--- config.mk ---
export PLATFORM = ihp-sg13g2
export DESIGN_NAME = accumulator
export DESIGN_NICKNAME = d
export VERILOG_FILES = /design/src/rtl/accumulator_pkg.sv /design/src/rtl/accumulator_sat_adder.sv /design/src/rtl/accumulator.sv
export SDC_FILE = /design/constraint.sdc
export NUM_CORES = 1
export LEC_CHECK = 0
export BUFFER_PORTS_ARGS = -buffer_cell sg13g2_buf_2
export CAP_MARGIN = 30
export CELL_PAD_IN_SITES_DETAIL_PLACEMENT = 1
export CELL_PAD_IN_SITES_GLOBAL_PLACEMENT = 1
export CORE_MARGIN = 20
export CORE_UTILIZATION = 42
export DETAILED_ROUTE_END_ITERATION = 8
export PLACE_DENSITY = 0.82
export SYNTH_ARGS = -nofsm -noshare
export SYNTH_HDL_FRONTEND = slang
export SYNTH_SLANG_ARGS = --single-unit
--- constraint.sdc ---
create_clock -name clk -period 1.9 [get_ports clk]
set_input_delay 0.38 -clock clk [delete_from_list [all_inputs] [get_ports clk]]
set_output_delay 0.38 -clock clk [all_outputs]
set_load 0.01 [all_outputs]
--- src/rtl/accumulator_pkg.sv ---
// Shared types and helpers for the accumulator: FSM state encoding and
// counter sizing used by the top and its adder.
package accumulator_pkg;

    typedef enum logic {
        ACCUM = 1'b0,
        STALL = 1'b1
    } acc_state_e;

    function automatic int clog2(input int value);
        int result;
        int v;
        result = 0;
        v = value - 1;
        while (v > 0) begin
            result = result + 1;
            v = v >> 1;
        end
        return result;
    endfunction

    // A single-product block still needs a one-bit counter.
    function automatic int cnt_width(input int acc_length);
        return (clog2(acc_length) < 1) ? 1 : clog2(acc_length);
    endfunction

endpackage

--- src/rtl/accumulator_sat_adder.sv ---
// WIDTH-bit unsigned adder; with SATURATE set the result clamps at all-ones.
// o_carry reports that the true sum did not fit in WIDTH bits.
module sat_adder #(
    parameter int WIDTH    = 32,
    parameter bit SATURATE = 1'b0
) (
    input  logic [WIDTH-1:0] i_a,
    input  logic [WIDTH-1:0] i_b,
    output logic [WIDTH-1:0] o_sum,
    output logic             o_carry
);

    logic [WIDTH:0] w_full;

    assign w_full  = {1'b0, i_a} + {1'b0, i_b};
    assign o_carry = w_full[WIDTH];

    generate
        if (SATURATE) begin : g_sat
            assign o_sum = w_full[WIDTH] ? {WIDTH{1'b1}} : w_full[WIDTH-1:0];
        end else begin : g_wrap
            assign o_sum = w_full[WIDTH-1:0];
        end
    endgenerate

endmodule

--- src/rtl/accumulator.sv ---
// Integrate-and-dump of ACC_LENGTH unsigned products with a valid/ready output.
// Define ACCUMULATOR_SATURATE_EN for clamping sums and a per-block overflow flag.
module accumulator
    import accumulator_pkg::*;
#(
    parameter int DATA_WIDTH = 16,
    parameter int ACC_LENGTH = 8,
    parameter int ACC_WIDTH  = 32
) (
    input  logic                  clk,
    input  logic                  rst,
    input  logic [DATA_WIDTH-1:0] data_i,
    input  logic                  valid_i,
    output logic                  ready_o,
    input  logic                  clear_i,
    output logic [ACC_WIDTH-1:0]  data_o,
    output logic                  valid_o,
    input  logic                  ready_i,
    output logic                  overflow_o
);

    localparam int                   CNT_WIDTH = cnt_width(ACC_LENGTH);
    localparam logic [CNT_WIDTH-1:0] LAST_CNT  = CNT_WIDTH'(ACC_LENGTH - 1);
`ifdef ACCUMULATOR_SATURATE_EN
    localparam bit                   SAT_EN    = 1'b1;
`else
    localparam bit                   SAT_EN    = 1'b0;
`endif

    acc_state_e           r_state;
    logic [CNT_WIDTH-1:0] r_cnt;
    logic [ACC_WIDTH-1:0] r_acc;
    logic [ACC_WIDTH-1:0] r_data;
    logic                 r_valid;

    logic                 w_accept;
    logic                 w_xfer;
    logic                 w_first;
    logic                 w_last;
    logic [ACC_WIDTH-1:0] w_addend;
    logic [ACC_WIDTH-1:0] w_ext;
    logic [ACC_WIDTH-1:0] w_sum;
    logic                 w_carry;

    acc_state_e           w_state_n;
    logic [CNT_WIDTH-1:0] w_cnt_n;
    logic [ACC_WIDTH-1:0] w_acc_n;
    logic [ACC_WIDTH-1:0] w_data_n;
    logic                 w_valid_n;

    // Valid/ready: a product moves on an edge with valid_i && ready_o, a sum
    // moves on an edge with valid_o && ready_i; ready_o depends on state only.
    assign ready_o  = (r_state == ACCUM);
    assign data_o   = r_data;
    assign valid_o  = r_valid;

    assign w_accept = valid_i && (r_state == ACCUM);
    assign w_xfer   = r_valid && ready_i;
    assign w_first  = (r_cnt == '0);
    assign w_last   = (r_cnt == LAST_CNT);
    assign w_addend = w_first ? '0 : r_acc;
    assign w_ext    = ACC_WIDTH'(data_i);

    sat_adder #(
        .WIDTH    (ACC_WIDTH),
        .SATURATE (SAT_EN)
    ) u_add (
        .i_a     (w_addend),
        .i_b     (w_ext),
        .o_sum   (w_sum),
        .o_carry (w_carry)
    );

    always_comb begin
        w_cnt_n   = r_cnt;
        w_acc_n   = r_acc;
        w_data_n  = r_data;
        w_valid_n = r_valid && !w_xfer;
        if (clear_i) begin
            w_cnt_n = '0;
            w_acc_n = '0;
        end else if (w_accept) begin
            if (w_last) begin
                w_cnt_n   = '0;
                w_data_n  = w_sum;
                w_valid_n = 1'b1;
            end else begin
                w_cnt_n = r_cnt + CNT_WIDTH'(1);
                w_acc_n = w_sum;
            end
        end
        // Stall only when the block's closing product would have nowhere to go.
        w_state_n = (w_valid_n && (w_cnt_n == LAST_CNT)) ? STALL : ACCUM;
    end

    always_ff @(posedge clk or posedge rst) begin
        if (rst) begin
            r_state <= ACCUM;
            r_cnt   <= '0;
            r_acc   <= '0;
            r_data  <= '0;
            r_valid <= 1'b0;
        end else begin
            r_state <= w_state_n;
            r_cnt   <= w_cnt_n;
            r_acc   <= w_acc_n;
            r_data  <= w_data_n;
            r_valid <= w_valid_n;
        end
    end

`ifdef ACCUMULATOR_SATURATE_EN
    logic r_sticky;
    logic r_ovf;
    logic w_sticky_blk;

    assign w_sticky_blk = r_sticky | w_carry;
    assign overflow_o   = r_ovf;

    always_ff @(posedge clk or posedge rst) begin
        if (rst) begin
            r_sticky <= 1'b0;
            r_ovf    <= 1'b0;
        end else if (clear_i) begin
            r_sticky <= 1'b0;
        end else if (w_accept) begin
            if (w_last) begin
                r_ovf    <= w_sticky_blk;
                r_sticky <= 1'b0;
            end else begin
                r_sticky <= w_sticky_blk;
            end
        end
    end
`else
    logic w_unused_carry;

    assign w_unused_carry = w_carry;
    assign overflow_o     = 1'b0;
`endif

endmodule
; Yosys cells after proc, flatten, opt, wreduce, memory -nomap -nowiden
; Cells that the tools add are included.
[totals]
latch_bits = 0
word_cells = 32
regBits = 69
output_inout_bits = 35
ram_bits = 0
inputBits = 21
memories = 0
romBits = 0
[op_classes]
magnitude_cmp = 0
add_sub_neg = 2
mul = 0
shift = 0
n_bitwise = 2
n_eq_ne = 3
n_reduce_logical = 9
div_mod_pow = 0
mux = 11
[op_table]
columns = op, n
row1 = 32-bit two-way mux, 4
row2 = 32-bit by 16-bit adder with 32-bit output, 1
row3 = 3-bit two-way mux, 3
row4 = 3-bit == test (second input constant), 2
row5 = 1-bit logical AND, 4
row6 = 1-bit two-way mux, 4
row7 = 3-bit by 1-bit adder with 3-bit output (second input constant), 1
row8 = 3-bit logical NOT, 1
row9 = 3-bit AND reduction, 1
row10 = 2-bit inequality test (second input constant), 1
row11 = 1-bit NOT, 2
row12 = 2-bit AND reduction, 1
row13 = 2-bit nonzero test, 1
row14 = 1-bit logical NOT, 1

; Longest topological paths before layout
; Gate-level depths: netlist of the first run.
[logic_depth]
word_depth = 8
depth_mapped = 14
depth_no_buf = 10

; Cells and area by module
; Synthesis of the first run repeated with hierarchy kept, for this count alone.
[hier_totals]
hier_cells = 521
area_unflattened_um2 = 8237.2
[by_module_without_submodules]
columns = mod, n_inst, seq_area_each_um2, area_each_um2, cells_each
row1 = accumulator, 1, 3380.2, 5619.2, 274
row2 = sat_adder, 1, 0.0, 2618.0, 247

; Worst setup path after synthesis of the first run
; No wires, ideal clock.
[synth_path]
path_kind = in2reg
startpoint = input data_i[0]
endpoint = register r_acc[28]
setup_time_ps = 128
required_ps = 1772
arrival_time_ps = 1905
setup_slack_ps = -133
cell_stages = 13
n_path_buf = 3
cell_sequence = buf_8 > a22oi_1 > nor3_2 > o21ai_1 > a21oi_2 > nand4_1 > a221oi_1 > buf_2 > a21oi_2 > buf_4 > nor4_2 > mux2_1 > o21ai_1
[synth_via]
elab_chain_cells = 4
[synth_rtl]
columns = element, line_no
row1 = "start, declared", accumulator.sv:12  ; input logic [DATA_WIDTH-1:0] data_i,
row2 = 32-bit by 16-bit adder with 32-bit output, accumulator_sat_adder.sv:15  ; assign w_full = {1'b0, i_a} + {1'b0, i_b};
row3 = 32-bit two-way mux, accumulator.sv:83  ; if (w_last) begin
row4 = 32-bit two-way mux, accumulator.sv:82  ; end else if (w_accept) begin
row5 = 32-bit two-way mux, accumulator.sv:79  ; if (clear_i) begin
row6 = "end signal, assigned", accumulator.sv:106  ; r_acc <= w_acc_n;
row7 = "end, declared", accumulator.sv:32  ; logic [ACC_WIDTH-1:0] r_acc;
; Every way passes these cells. The select of a mux whose other input is x is not followed.
; A chain may end at the register's enable or synchronous reset.

; Final worst setup path of the first run
[layout_path]
startpoint = register r_cnt[0]
endpoint = register r_acc[22]
[layout_via]
elab_chain_cells = 6
word_cells_on_any_way = 9
cone_classes = add/sub: 1 / eq/ne: 2 / mux: 4 / reduce/logical: 2
[layout_rtl]
columns = element, line_no
row1 = "start, declared", accumulator.sv:31  ; logic [CNT_WIDTH-1:0] r_cnt;
row2 = "start signal, assigned", accumulator.sv:105  ; r_cnt <= w_cnt_n;
row3 = 3-bit logical NOT, accumulator.sv:59  ; assign w_first = (r_cnt == '0);
row4 = 32-bit two-way mux, accumulator.sv:61  ; assign w_addend = w_first ? '0 : r_acc;
row5 = 32-bit by 16-bit adder with 32-bit output, accumulator_sat_adder.sv:15
row6 = 32-bit two-way mux, accumulator.sv:83
row7 = 32-bit two-way mux, accumulator.sv:82
row8 = 32-bit two-way mux, accumulator.sv:79
; Parallel ways exist; a longest one is shown, timed or not. The select of a mux whose other input is x is not followed.

==> summary.md, run 1 <==
| Metric | Value |
|---|---|
| Share of post-route cells with drive strength above 1 | `13.62%` |
| Post-layout util | `52.84%` |
| Slew Limit Headroom | `85.85%` |
| DRC | `0` |
| Fin cells | `896` |
| CP Data Arrival Time | `2.13 ns` |
| Final Critical Period | `1.965 ns` |
| Worst Clk Skew | `roughly 0.0064 ns` |
| Total Power | `4535 uW` |
| Via count | `5648` |
| Pins over their fanout limit | `1` |
| Mapped Cells | `a little over 700` |
| DRT iter0 DRCs | `357` |
| Area growth syn-to-layout | `23.26%` |
| Crit Path Class | `reg2reg` |
| Setup WS post-layout | `-0.06508 ns` |
| Outcome | `finished, violations left` |
| Slowest Stage Delay on Critical Path | `0.23 ns` |
| Critical-path cell list | `or3_2 -> o21ai_1 -> nand3_1 -> o21ai_1 -> nand4_1 -> buf_2 -> a221oi_1 -> a21oi_2 -> buf_8 -> buf_16 -> buf_1 -> nor3_2 -> mux2_1 -> a21oi_2` |
| Site row count | `39` |
| Max rail drop VDD | `6.590 mV` |
| Clock power frac | `40.1%` |
| Post-synthesis sequential area ratio | `35.72%` |
| Num CTS Buffers | `17` |
| Clock Path Buffers | `2` |
| Hold-fix buffers at CTS | `0` |
| Antenna-violating nets left | `0` |
| Tap Cells | `0` |
| Initial Util | `42.87%` |
| Max-slew violations | `0` |
| WL final | `23550 um` |
| Placeable Area | `0.02208 mm2` |
| # diodes | `0` |
| Internal cell power | `3552 uW` |
| I/O pin count | `56` |
| Sw frac | `21.65%` |
| CP Buf/Inv Count | `4` |
| Crit path max-delay family | `simple AND/OR/NAND/NOR gates` |
| Fmax | `508.9 MHz` |
| Yosys reg bits | `69` |
| Mapped cell area | `about 0.0095 mm2` |
| Routed length per instance | `26.28 um` |
| Worst skew pair latency | `0.30 ns` |
| Clk root buf | `buf_8` |
| Die area | `0.03614 mm2` |
| First-pass GRT wire length | `37250 um` |
| Height of the chip | `about 190 um` |
| Sequential power share | `about 45%` |
| Syn_nets | `736` |
| Tightest Pin Transition | `between 0.3 and 0.4 ns` |
| Crit-path slowest cell | `or3_2` |
| Buffers on Ports | `54` |
| Lkg Pwr | `0.6101 uW` |
| Sw Pwr | `slightly below 1000 uW` |
| Pwr Density | `388.8 mW/mm2` |
| Dpl cells | `roughly 850` |
| RSZ-0062 raised after global routing | `yes` |
| Worst EP required | `2.07 ns` |
| RD Place Congestion | `around 0.48` |
| Yosys cell types | `33` |
| CTS tree | `done` |
| Sink Count | `between 60 and 70` |
| Failing checks | `max-fanout violations, negative setup slack` |
| Die X | `190.1 um` |
| Final Hold Fails | `0` |
| H-Tree Depth | `4` |
| Comb pwr share | `between 10% and 20%` |
| Aggregate global routing overflow | `0` |
| # setup viols final | `19` |
| All-Layer GR Usage | `8.841%` |
| Ys Warns | `1` |
| Drt first pass iters | `4` |
| Period utilisation layout | `103.4%` |
| MaxCap Viol Count | `0` |
| Maximum fanout along the worst path | `6` |
| Via-per-instance ratio | `roughly 6.3` |
| Initial antenna violation count | `0` |
| Avg Inst Size Synth | `13.24 um2` |
| Setup crit end kind | `flip-flop` |
| Clock transition at the registers of the reported paths | `0.03 ns` |
| Final HPWL DP | `between 15000 and 20000 um` |
| Largest net degree at the start of global routing | `17` |
| # nets final | `908` |
| Crit path launch type | `flip-flop` |
| Number of global-route vias before repair | `5608` |
| Worst Hold Class | `in2reg` |
## registers in the layout, summed over array words and instances, names as in the netlist
register,flops
r_state,1
data_o,32
valid_o,1
r_cnt,3
r_acc,32
## cell type report
type,instances,area [um2]
fill,1633,10410
clock buffer,17,749.3
sequential,69,3382
clock inverter,11,59.88
timing repair buffer,227,1949
multi-input combinational,541,5352
tie,1,7.258
inverter,30,165.1
## kinds of logic (layout without fill, tap and decap cells)
family,Yosys count,in the layout,synth area share [%]
buf+inv,104,285,8.455
xor+xnor,41,41,6.289
simple gates,291,291,26.80
compound gates,194,194,19.78
flops,69,69,35.72
other cells,1,1,0.07669
mux,15,15,2.876
## synthesized netlist by cell type (all sizes together)
cell | n | area [um2]
dfrbpq | 69 | 3380
or3 | 5 | 63.50
or4 | 1 | 14.52
a21o | 11 | 139.7
a22oi | 22 | 238.7
nand4 | 4 | 43.55
and3 | 5 | 63.50
xor2 | 14 | 203.2
nand3b | 8 | 101.6
xnor2 | 27 | 391.9
or2 | 9 | 81.65
a21oi | 47 | 437.3
nand3 | 28 | 254.0
o21ai | 110 | 997.9
nor4 | 13 | 174.2
nand2 | 105 | 762.0
and2 | 19 | 172.4
nor2b | 9 | 81.65
mux2 | 15 | 272.2
a221oi | 4 | 58.06
nor3 | 21 | 219.5
tielo | 1 | 7.258
and4 | 4 | 58.06
buf | 74 | 636.9
nand2b | 6 | 54.43
nor2 | 54 | 391.9
inv | 30 | 163.3
## per-layer routing
layer | GRT usage [%] | vias up | wire length, um
Metal2 | 24.28 | 2627 | 13160
Metal5 | 0 | - | 0
Metal3 | 12.38 | 181 | 9254
Metal4 | 0.1365 | 0 | 1131
Metal1 | - | 2840 | -
## power by group through the flow
stage	Sequential (uW)	Clock [uW]	Combinational, uW
after floorplan	2030	0	434
after global placement	2050	0	590
after detailed placement	2050	0	622
after CTS	2030	1850	649
after global routing	2040	1920	746
final	2030	1820	681
## placed cells by master, fill, tap and decap left out, types with 4 or more instances in the layout
cell,synthesis,routed
nand3_1,28,28
nor3_1,17,15
inv_1,30,40
or2_1,9,9
a21oi_2,2,7
nand4_1,4,4
nor2_1,54,53
o21ai_1,110,110
a221oi_1,4,4
and3_1,5,5
nor4_1,10,8
buf_16,0,17
and2_1,19,18
nor2b_1,9,9
nor3_2,4,6
a22oi_1,22,22
a21o_1,11,10
nand2b_1,6,6
buf_4,3,6
or3_1,5,4
buf_8,4,7
nand3b_1,8,8
nand2_1,105,104
buf_2,7,67
dfrbpq_1,69,68
mux2_1,15,15
xnor2_1,27,27
and4_1,4,4
buf_1,60,147
nor4_2,3,5
a21oi_1,45,40
xor2_1,14,14
## metrics by stage
step | hold slack (ns) | setup WS [ns] | area [um2] | setup TNS, ns
floorplan | 0.2872 | -0.1116 | 9517 | -0.8386
global placement | 0.2720 | -0.2403 | 10560 | -6.060
detailed placement | 0.2763 | -0.2990 | 10560 | -8.177
CTS | 0.2147 | -0.08132 | 11510 | -0.8658
global route | 0.2151 | -0.1628 | 11660 | -3.915
finish | 0.2385 | -0.06508 | 11660 | -0.5144
## path summary, 6_finish.rpt
path / end / cells past startpoint / startpoint / slack [ns]
max: r_acc[22] / 14 / r_cnt[0] / -0.07
min: valid_o / 2 / ready_i / 0.24
max reg2reg: r_acc[22] / 14 / r_cnt[0] / -0.07
min reg2reg: data_o[27] / 2 / data_o[27] / 0.28
max in group asynchronous: data_o[8] / 4 / rst / 0.98
min in group asynchronous: r_cnt[2] / 3 / rst / 0.50
## timing repair
action / 4_1_cts / 5_1_grt
pin swaps: 16 / 21
setup endpoints to repair: 35 / 42
setup buffers: 6 / 8
gates resized for setup: 11 / 21
(Power assumes the default switching activity.)
==> inputs of run 2 (changes only) <==
--- a/config.mk
+++ b/config.mk
@@ -5,12 +5,14 @@
 export SDC_FILE = /design/constraint.sdc
 export NUM_CORES = 1
 export LEC_CHECK = 0
+export ABC_AREA = 1
 export BUFFER_PORTS_ARGS = -buffer_cell sg13g2_buf_2
 export CAP_MARGIN = 30
 export CELL_PAD_IN_SITES_DETAIL_PLACEMENT = 1
 export CELL_PAD_IN_SITES_GLOBAL_PLACEMENT = 1
+export CORE_ASPECT_RATIO = 0.9
 export CORE_MARGIN = 20
-export CORE_UTILIZATION = 42
+export CORE_UTILIZATION = 41
 export DETAILED_ROUTE_END_ITERATION = 8
 export PLACE_DENSITY = 0.82
 export SYNTH_ARGS = -nofsm -noshare
==> summary.md, run 2 <==
| Metric | Value |
|---|---|
| Yosys reg bits | `69` |
| Clk root buf | `buf_4` |
| Pins over their fanout limit | `1` |
| Period utilisation layout | `117.5%` |
| Final Hold Fails | `0` |
| Total Power | `3928 uW` |
| Tap Cells | `0` |
| Most frequent cell after synthesis | `nand2_1` |
| Prevailing post-synth register cell | `dfrbpq_1` |
| Most common cell after layout, fill and taps aside | `buf_1` |
| Sw Pwr | `900.5 uW` |
| Mapped Cells | `458` |
| Reg2Reg Launch Point | `r_cnt[0]` |
| Routed length per instance | `25.37 um` |
| # diodes | `0` |
| Placeable Area | `0.01597 mm2` |
| Internal cell power | `3027 uW` |
| Simple-gate share of the synthesized area | `22.86%` |
| Crit-path slowest cell | `dfrbpq_2` |
| Setup WS post-layout | `-0.3321 ns` |
| Largest area contributor in the netlist | `dfrbpq_1` |
| Largest net degree at the start of global routing | `17` |
| Initial antenna violation count | `0` |
| Compound-Gate Fraction of Synth Area | `10.04%` |
| Area growth syn-to-layout | `28.38%` |
| Via count | `3761` |
| Clock transition at the registers of the reported paths | `0.03 ns` |
| Fmax | `448.0 MHz` |
| Ys Warns | `1` |
| Die area | `0.02883 mm2` |
| Avg Inst Size Synth | `15.07 um2` |
| # fillers | `1159` |
| Initial Util | `43.22%` |
| # nets final | `a little under 700` |
| All-Layer GR Usage | `7.962%` |
| Top cell type's share of synthesized area | `48.96%` |
| Lkg Pwr | `approximately 0.41 uW` |
| Post-synthesis xor/xnor area fraction | `under 10%` |
| Share of post-route cells with drive strength above 1 | `21.23%` |
| Outcome | `finished, violations left` |
| Metal3 Use GR | `approximately 11%` |
| Post-synthesis sequential area ratio | `48.96%` |
| First-pass GRT wire length | `25980 um` |
| Mapped cell area | `0.006904 mm2` |
| Largest family of logic cells by synthesized area | `simple AND/OR/NAND/NOR gates` |
| Busiest grt layer | `Metal2` |
| Drt first pass iters | `4` |
| Height of the chip | `between 150 and 200 um` |
| Slew Limit Headroom | `89.43%` |
| Mux cell area share after synthesis | `between 4 and 5%` |
| CP Data Arrival Time | `between 2 and 2.5 ns` |
| Crit. Startpoint | `r_cnt[0]` |
| Sink Count | `69` |
| MaxCap Viol Count | `0` |
| Area of the multi-input gates | `0.003055 mm2` |
| Maximum fanout along the worst path | `4` |
| Final HPWL DP | `12150 um` |
| Sw frac | `approximately 23%` |
| Worst EP required | `roughly 2.1 ns` |
| DRT iter0 DRCs | `roughly 140` |
| WL final | `16840 um` |
| DRC | `0` |
| Antenna-violating nets left | `0` |
| H-Tree Depth | `4` |
| Final Critical Period | `2.232 ns` |
| Min Hold Slack | `a little under 0.2 ns` |
| Die X | `176.8 um` |
| Pre-CTS WS | `-0.3526 ns` |
| Number of global-route vias before repair | `3987` |
| Max rail drop VDD | `5.420 mV` |
| Aggregate global routing overflow | `0` |
| Metal4 Track Usage GR | `0.2709%` |
| Tightest Pin Transition | `0.2649 ns` |
| Sequential power share | `53.6%` |
| Synth cell count leaders | `nand2_1, dfrbpq_1, inv_1` |
| Post-layout util | `between 50% and 60%` |
| Worst skew pair latency | `0.34 ns` |
| GR Layer Usage Metal2 | `between 20% and 30%` |
| Pwr Density | `roughly 440 mW/mm2` |
| Cell mode on critical path | `nand2_2` |
| CTS tree | `done` |
| Slowest Stage Delay on Critical Path | `0.19 ns` |
| Commonest cells after routing, fill and taps aside | `buf_1, inv_1, dfrbpq_1` |
| Num CTS Buffers | `17` |
| Max-slew violations | `0` |
| Final instance area | `0.008863 mm2` |
| # setup viols final | `38` |
| Yosys cell types | `34` |
| Sequential cell area | `between 0.003 and 0.004 mm2` |
| RSZ-0062 raised after global routing | `yes` |
| Clock Path Buffers | `2` |
| Crit path launch type | `flip-flop` |
| Setup crit end kind | `flip-flop` |
| Comb pwr share | `18.6%` |
| I/O pin count | `56` |
| Site row count | `31` |
| Placed cell areas | `0.008134 mm2` |
| Worst Clk Skew | `0.005651 ns` |
| RD Place Congestion | `0.4913` |
| Clock power frac | `around 28%` |
| Via-per-instance ratio | `5.664` |
| Main area contributors after synthesis | `dfrbpq_1, nand2_1, o21ai_1, inv_1, mux2_1` |
| Hold-fix buffers at CTS | `0` |
| R2R setup slack | `-0.33 ns` |
| Crit Path Class | `reg2reg` |
| Hold path start | `clear_i` |
| Worst Hold Class | `in2reg` |
| Syn_nets | `479` |
| Failing checks | `max-fanout violations, negative setup slack` |
| Buffers on Ports | `54` |
==> run 2: power by group through the flow <==
| stage | registers (uW) | clock network (uW) | logic (uW) |
|---|---|---|---|
| 2_1_floorplan | 2130 | 0 | 377 |
| 3_3_place_gp | 2120 | 0 | 636 |
| 3_5_place_dp | 2120 | 0 | 670 |
| 4_1_cts | 2100 | 1100 | 695 |
| 5_1_grt | 2110 | 1170 | 811 |
| 6_report | 2110 | 1090 | 730 |
==> run 2: repair_timing <==
action	in CTS	in global routing
resized for setup	6	23
setup buffers	21	12
hold endpoints to repair	0	0
pin swaps	0	15
setup endpoints to repair	34	43
cloned	0	0
==> run 2: area by class of cell <==
type,instances,share of cell area (%)
sequential,69,38.18
multi-input combinational,305,34.47
timing repair buffer,193,17.79
clock buffer,17,4.422
inverter,68,4.381
clock inverter,11,0.6755
tie,1,0.08188
==> run 2: final timing paths <==
check / to / depth (start not counted)
max in group asynchronous: r_acc[29] / 4
min in group asynchronous: data_o[21] / 2
min: r_cnt[2] / 2
min reg2reg: r_acc[27] / 2
max: data_o[27] / 29
max reg2reg: data_o[27] / 29
==> run 2: worst max-delay path: cells and delay by family, from the launching register on <==
kind / cells / cell delay, ns
and+or+nand+nor: 23 / 1.33
AOI/OAI and AO/OA: 2 / 0.17
buffers and inverters: 3 / 0.31
DFF: 1 / 0.19
xor gates and xnor gates: 1 / 0.11
==> run 2: cell families (layout without fill, tap and decap cells) <==
| group | count (synthesis) | in the layout |
|---|---|---|
| simple gates | 186 | 186 |
| compound gates | 75 | 75 |
| other cells | 1 | 1 |
| xor+xnor | 27 | 27 |
| mux | 17 | 17 |
| buf+inv | 83 | 289 |
| flops | 69 | 69 |
==> run 2: per-stage QoR <==
stage | cells | setup TNS (ns)
2_1_floorplan | 458 | -0.9756
3_3_place_gp | 614 | -6.134
3_5_place_dp | 614 | -8.063
4_1_cts | 663 | -7.452
5_1_grt | 664 | -16.68
6_report | 664 | -8.811
==> run 2: layer usage <==
metal	vias to the layer above	wire (um)
Metal1	1914	-
Metal2	1769	9805
Metal3	78	6609
Metal4	0	429
Metal5	-	0
==> inputs of run 3 (changes only) <==
--- a/config.mk
+++ b/config.mk
@@ -15,6 +15,7 @@
 export CORE_UTILIZATION = 41
 export DETAILED_ROUTE_END_ITERATION = 8
 export PLACE_DENSITY = 0.82
+export RECOVER_POWER = 100
 export SYNTH_ARGS = -nofsm -noshare
 export SYNTH_HDL_FRONTEND = slang
 export SYNTH_SLANG_ARGS = --single-unit
==> summary.md, run 3 (synthesis gave the netlist of run 2 again) <==
| Metric | Value |
|---|---|
| Outcome | `finished, violations left` |
| Failing checks | `max-fanout violations, negative setup slack` |
| Final HPWL DP | `approximately 12000 um` |
| Worst Hold End | `r_cnt[2]` |
| Clock transition at the registers of the reported paths | `0.03 ns` |
| Initial antenna violation count | `0` |
| RSZ-0062 raised after global routing | `yes` |
| Internal cell power | `3026 uW` |
| Clock Path Buffers | `2` |
| Largest net degree at the start of global routing | `17` |
| Max rail drop VDD | `5.411 mV` |
| Commonest cells after routing, fill and taps aside | `buf_1, inv_1, dfrbpq_1` |
| WL final | `16840 um` |
| All-Layer GR Usage | `between 7 and 8%` |
| Crit-path slowest cell | `dfrbpq_2` |
| Num CTS Buffers | `17` |
| Aggregate global routing overflow | `0` |
| Sw Pwr | `about 900 uW` |
| Sw frac | `22.90%` |
| Worst Clk Skew | `0.005999 ns` |
| Slew Limit Headroom | `between 80 and 90%` |
| Final Critical Period | `2.228 ns` |
| Setup WS post-layout | `-0.3283 ns` |
| # nets final | `676` |
| Pwr Density | `approximately 440 mW/mm2` |
| CTS tree | `done` |
| Fmax | `448.8 MHz` |
| Placeable Area | `0.01597 mm2` |
| Area growth syn-to-layout | `28.30%` |
| Tightest Pin Transition | `0.2644 ns` |
| Slowest Stage Delay on Critical Path | `about 0.19 ns` |
| RD Place Congestion | `~0.49` |
| Via count | `about 3800` |
| Hold path start | `clear_i` |
| Tap Cells | `0` |
| Reg2Reg Launch Point | `r_cnt[0]` |
| # setup viols final | `37` |
| Placed cell areas | `0.008134 mm2` |
| CP Buf/Inv Count | `4` |
| Hold-fix buffers at CTS | `0` |
| Sequential power share | `roughly 54%` |
| MaxCap Viol Count | `0` |
| Crit Path Class | `reg2reg` |
| Lkg Pwr | `0.4121 uW` |
| I/O pin count | `56` |
| First-pass GRT wire length | `about 26000 um` |
| Height of the chip | `between 150 and 200 um` |
| Total negative slack | `-8.789 ns` |
| Final instance area | `0.008858 mm2` |
| Most common cell after layout, fill and taps aside | `buf_1` |
| # diodes | `0` |
| Maximum fanout along the worst path | `4` |
| Number of global-route vias before repair | `3987` |
| Period utilisation layout | `117.3%` |
| Clock power frac | `approximately 28%` |
| RR Endpoint | `r_acc[23]` |
| Crit path launch type | `flip-flop` |
| Max-slew violations | `0` |
| R2R setup slack | `-0.33 ns` |
| Antenna-violating nets left | `0` |
| Min Hold Slack | `about 0.2 ns` |
| Crit path max-delay family | `simple AND/OR/NAND/NOR gates` |
| Worst Hold Class | `in2reg` |
| Routed length per instance | `approximately 25 um` |
| Site row count | `31` |
| Buffers on Ports | `54` |
| Sequential cell area | `0.003384 mm2` |
| Initial Util | `43.22%` |
| H-Tree Depth | `4` |
| # fillers | `1162` |
| Comb pwr share | `about a fifth` |
| Share of post-route cells with drive strength above 1 | `20.78%` |
| DRC | `0` |
| Area of the multi-input gates | `between 0.003 and 0.004 mm2` |
| Sink Count | `69` |
| Worst EP required | `between 2 and 2.5 ns` |
| Hold Path Depth | `2` |
| Setup crit end kind | `flip-flop` |
| Reg2Reg Depth | `29` |
| Die X | `176.8 um` |
| Pins over their fanout limit | `1` |
| Worst skew pair latency | `0.34 ns` |
| DRT iter0 DRCs | `120` |
| Cell mode on critical path | `nand2_2` |
| Final Hold Fails | `0` |
| CP Data Arrival Time | `2.45 ns` |
| Clk root buf | `buf_4` |
| Via-per-instance ratio | `between 5 and 6` |
| Die area | `around 0.029 mm2` |
| Drt first pass iters | `4` |
run 3: what timing repair did:
action / 4_1_cts / 5_1_grt
setup buffers: 21 / 12
setup endpoints to repair: 34 / 43
gates resized for setup: 6 / 23
pin swaps: 0 / 15
run 3: worst max path at each step:
stage / start / to / cells past startpoint
5_1_grt: r_cnt[1] / data_o[27] / 29
6_report: r_cnt[0] / r_acc[23] / 29
3_5_place_dp: data_i[0] / r_acc[26] / 24
3_3_place_gp: data_i[0] / data_o[31] / 27
2_1_floorplan: data_i[0] / data_o[30] / 25
4_1_cts: r_cnt[1] / data_o[30] / 26
run 3: metal layers:
metal | global-route usage [%] | up-vias | share of wire (%) | wire (um)
Metal2 | 21.47 | 1764 | 58 | 9686
Metal5 | 0 | - | 0 | 0
Metal4 | 0.2709 | 0 | 3.1 | 520
Metal3 | 11.41 | 79 | 39 | 6629
Metal1 | - | 1913 | - | -
run 3: area by class of cell:
| type | count | share of cell area [%] |
|---|---|---|
| clock inverter | 11 | 0.6760 |
| sequential | 69 | 38.20 |
| tie | 1 | 0.08193 |
| inverter | 68 | 4.383 |
| clock buffer | 17 | 4.424 |
| timing repair buffer | 193 | 17.74 |
| multi-input combinational | 305 | 34.49 |
run 3: through the flow:
| stage | utilization (%) | total power (uW) | cells | worst slack, ns |
|---|---|---|---|---|
| floorplan | - | 2504 | 458 | -0.1425 |
| global placement | 50.92 | 2755 | 614 | -0.2706 |
| detailed placement | 50.92 | 2793 | 614 | -0.3526 |
| CTS | 54.82 | 3901 | 663 | -0.2707 |
| global route | 55.45 | 4092 | 664 | -0.5524 |
| finish | 55.45 | 3925 | 664 | -0.3283 |
run 3: power groups by stage:
stage               clock network [uW]  logic [uW]  registers [uW]
floorplan                            0         377            2130
global placement                     0         636            2120
detailed placement                   0         670            2120
CTS                               1100         695            2100
global route                      1170         810            2110
finish                            1090         729            2110
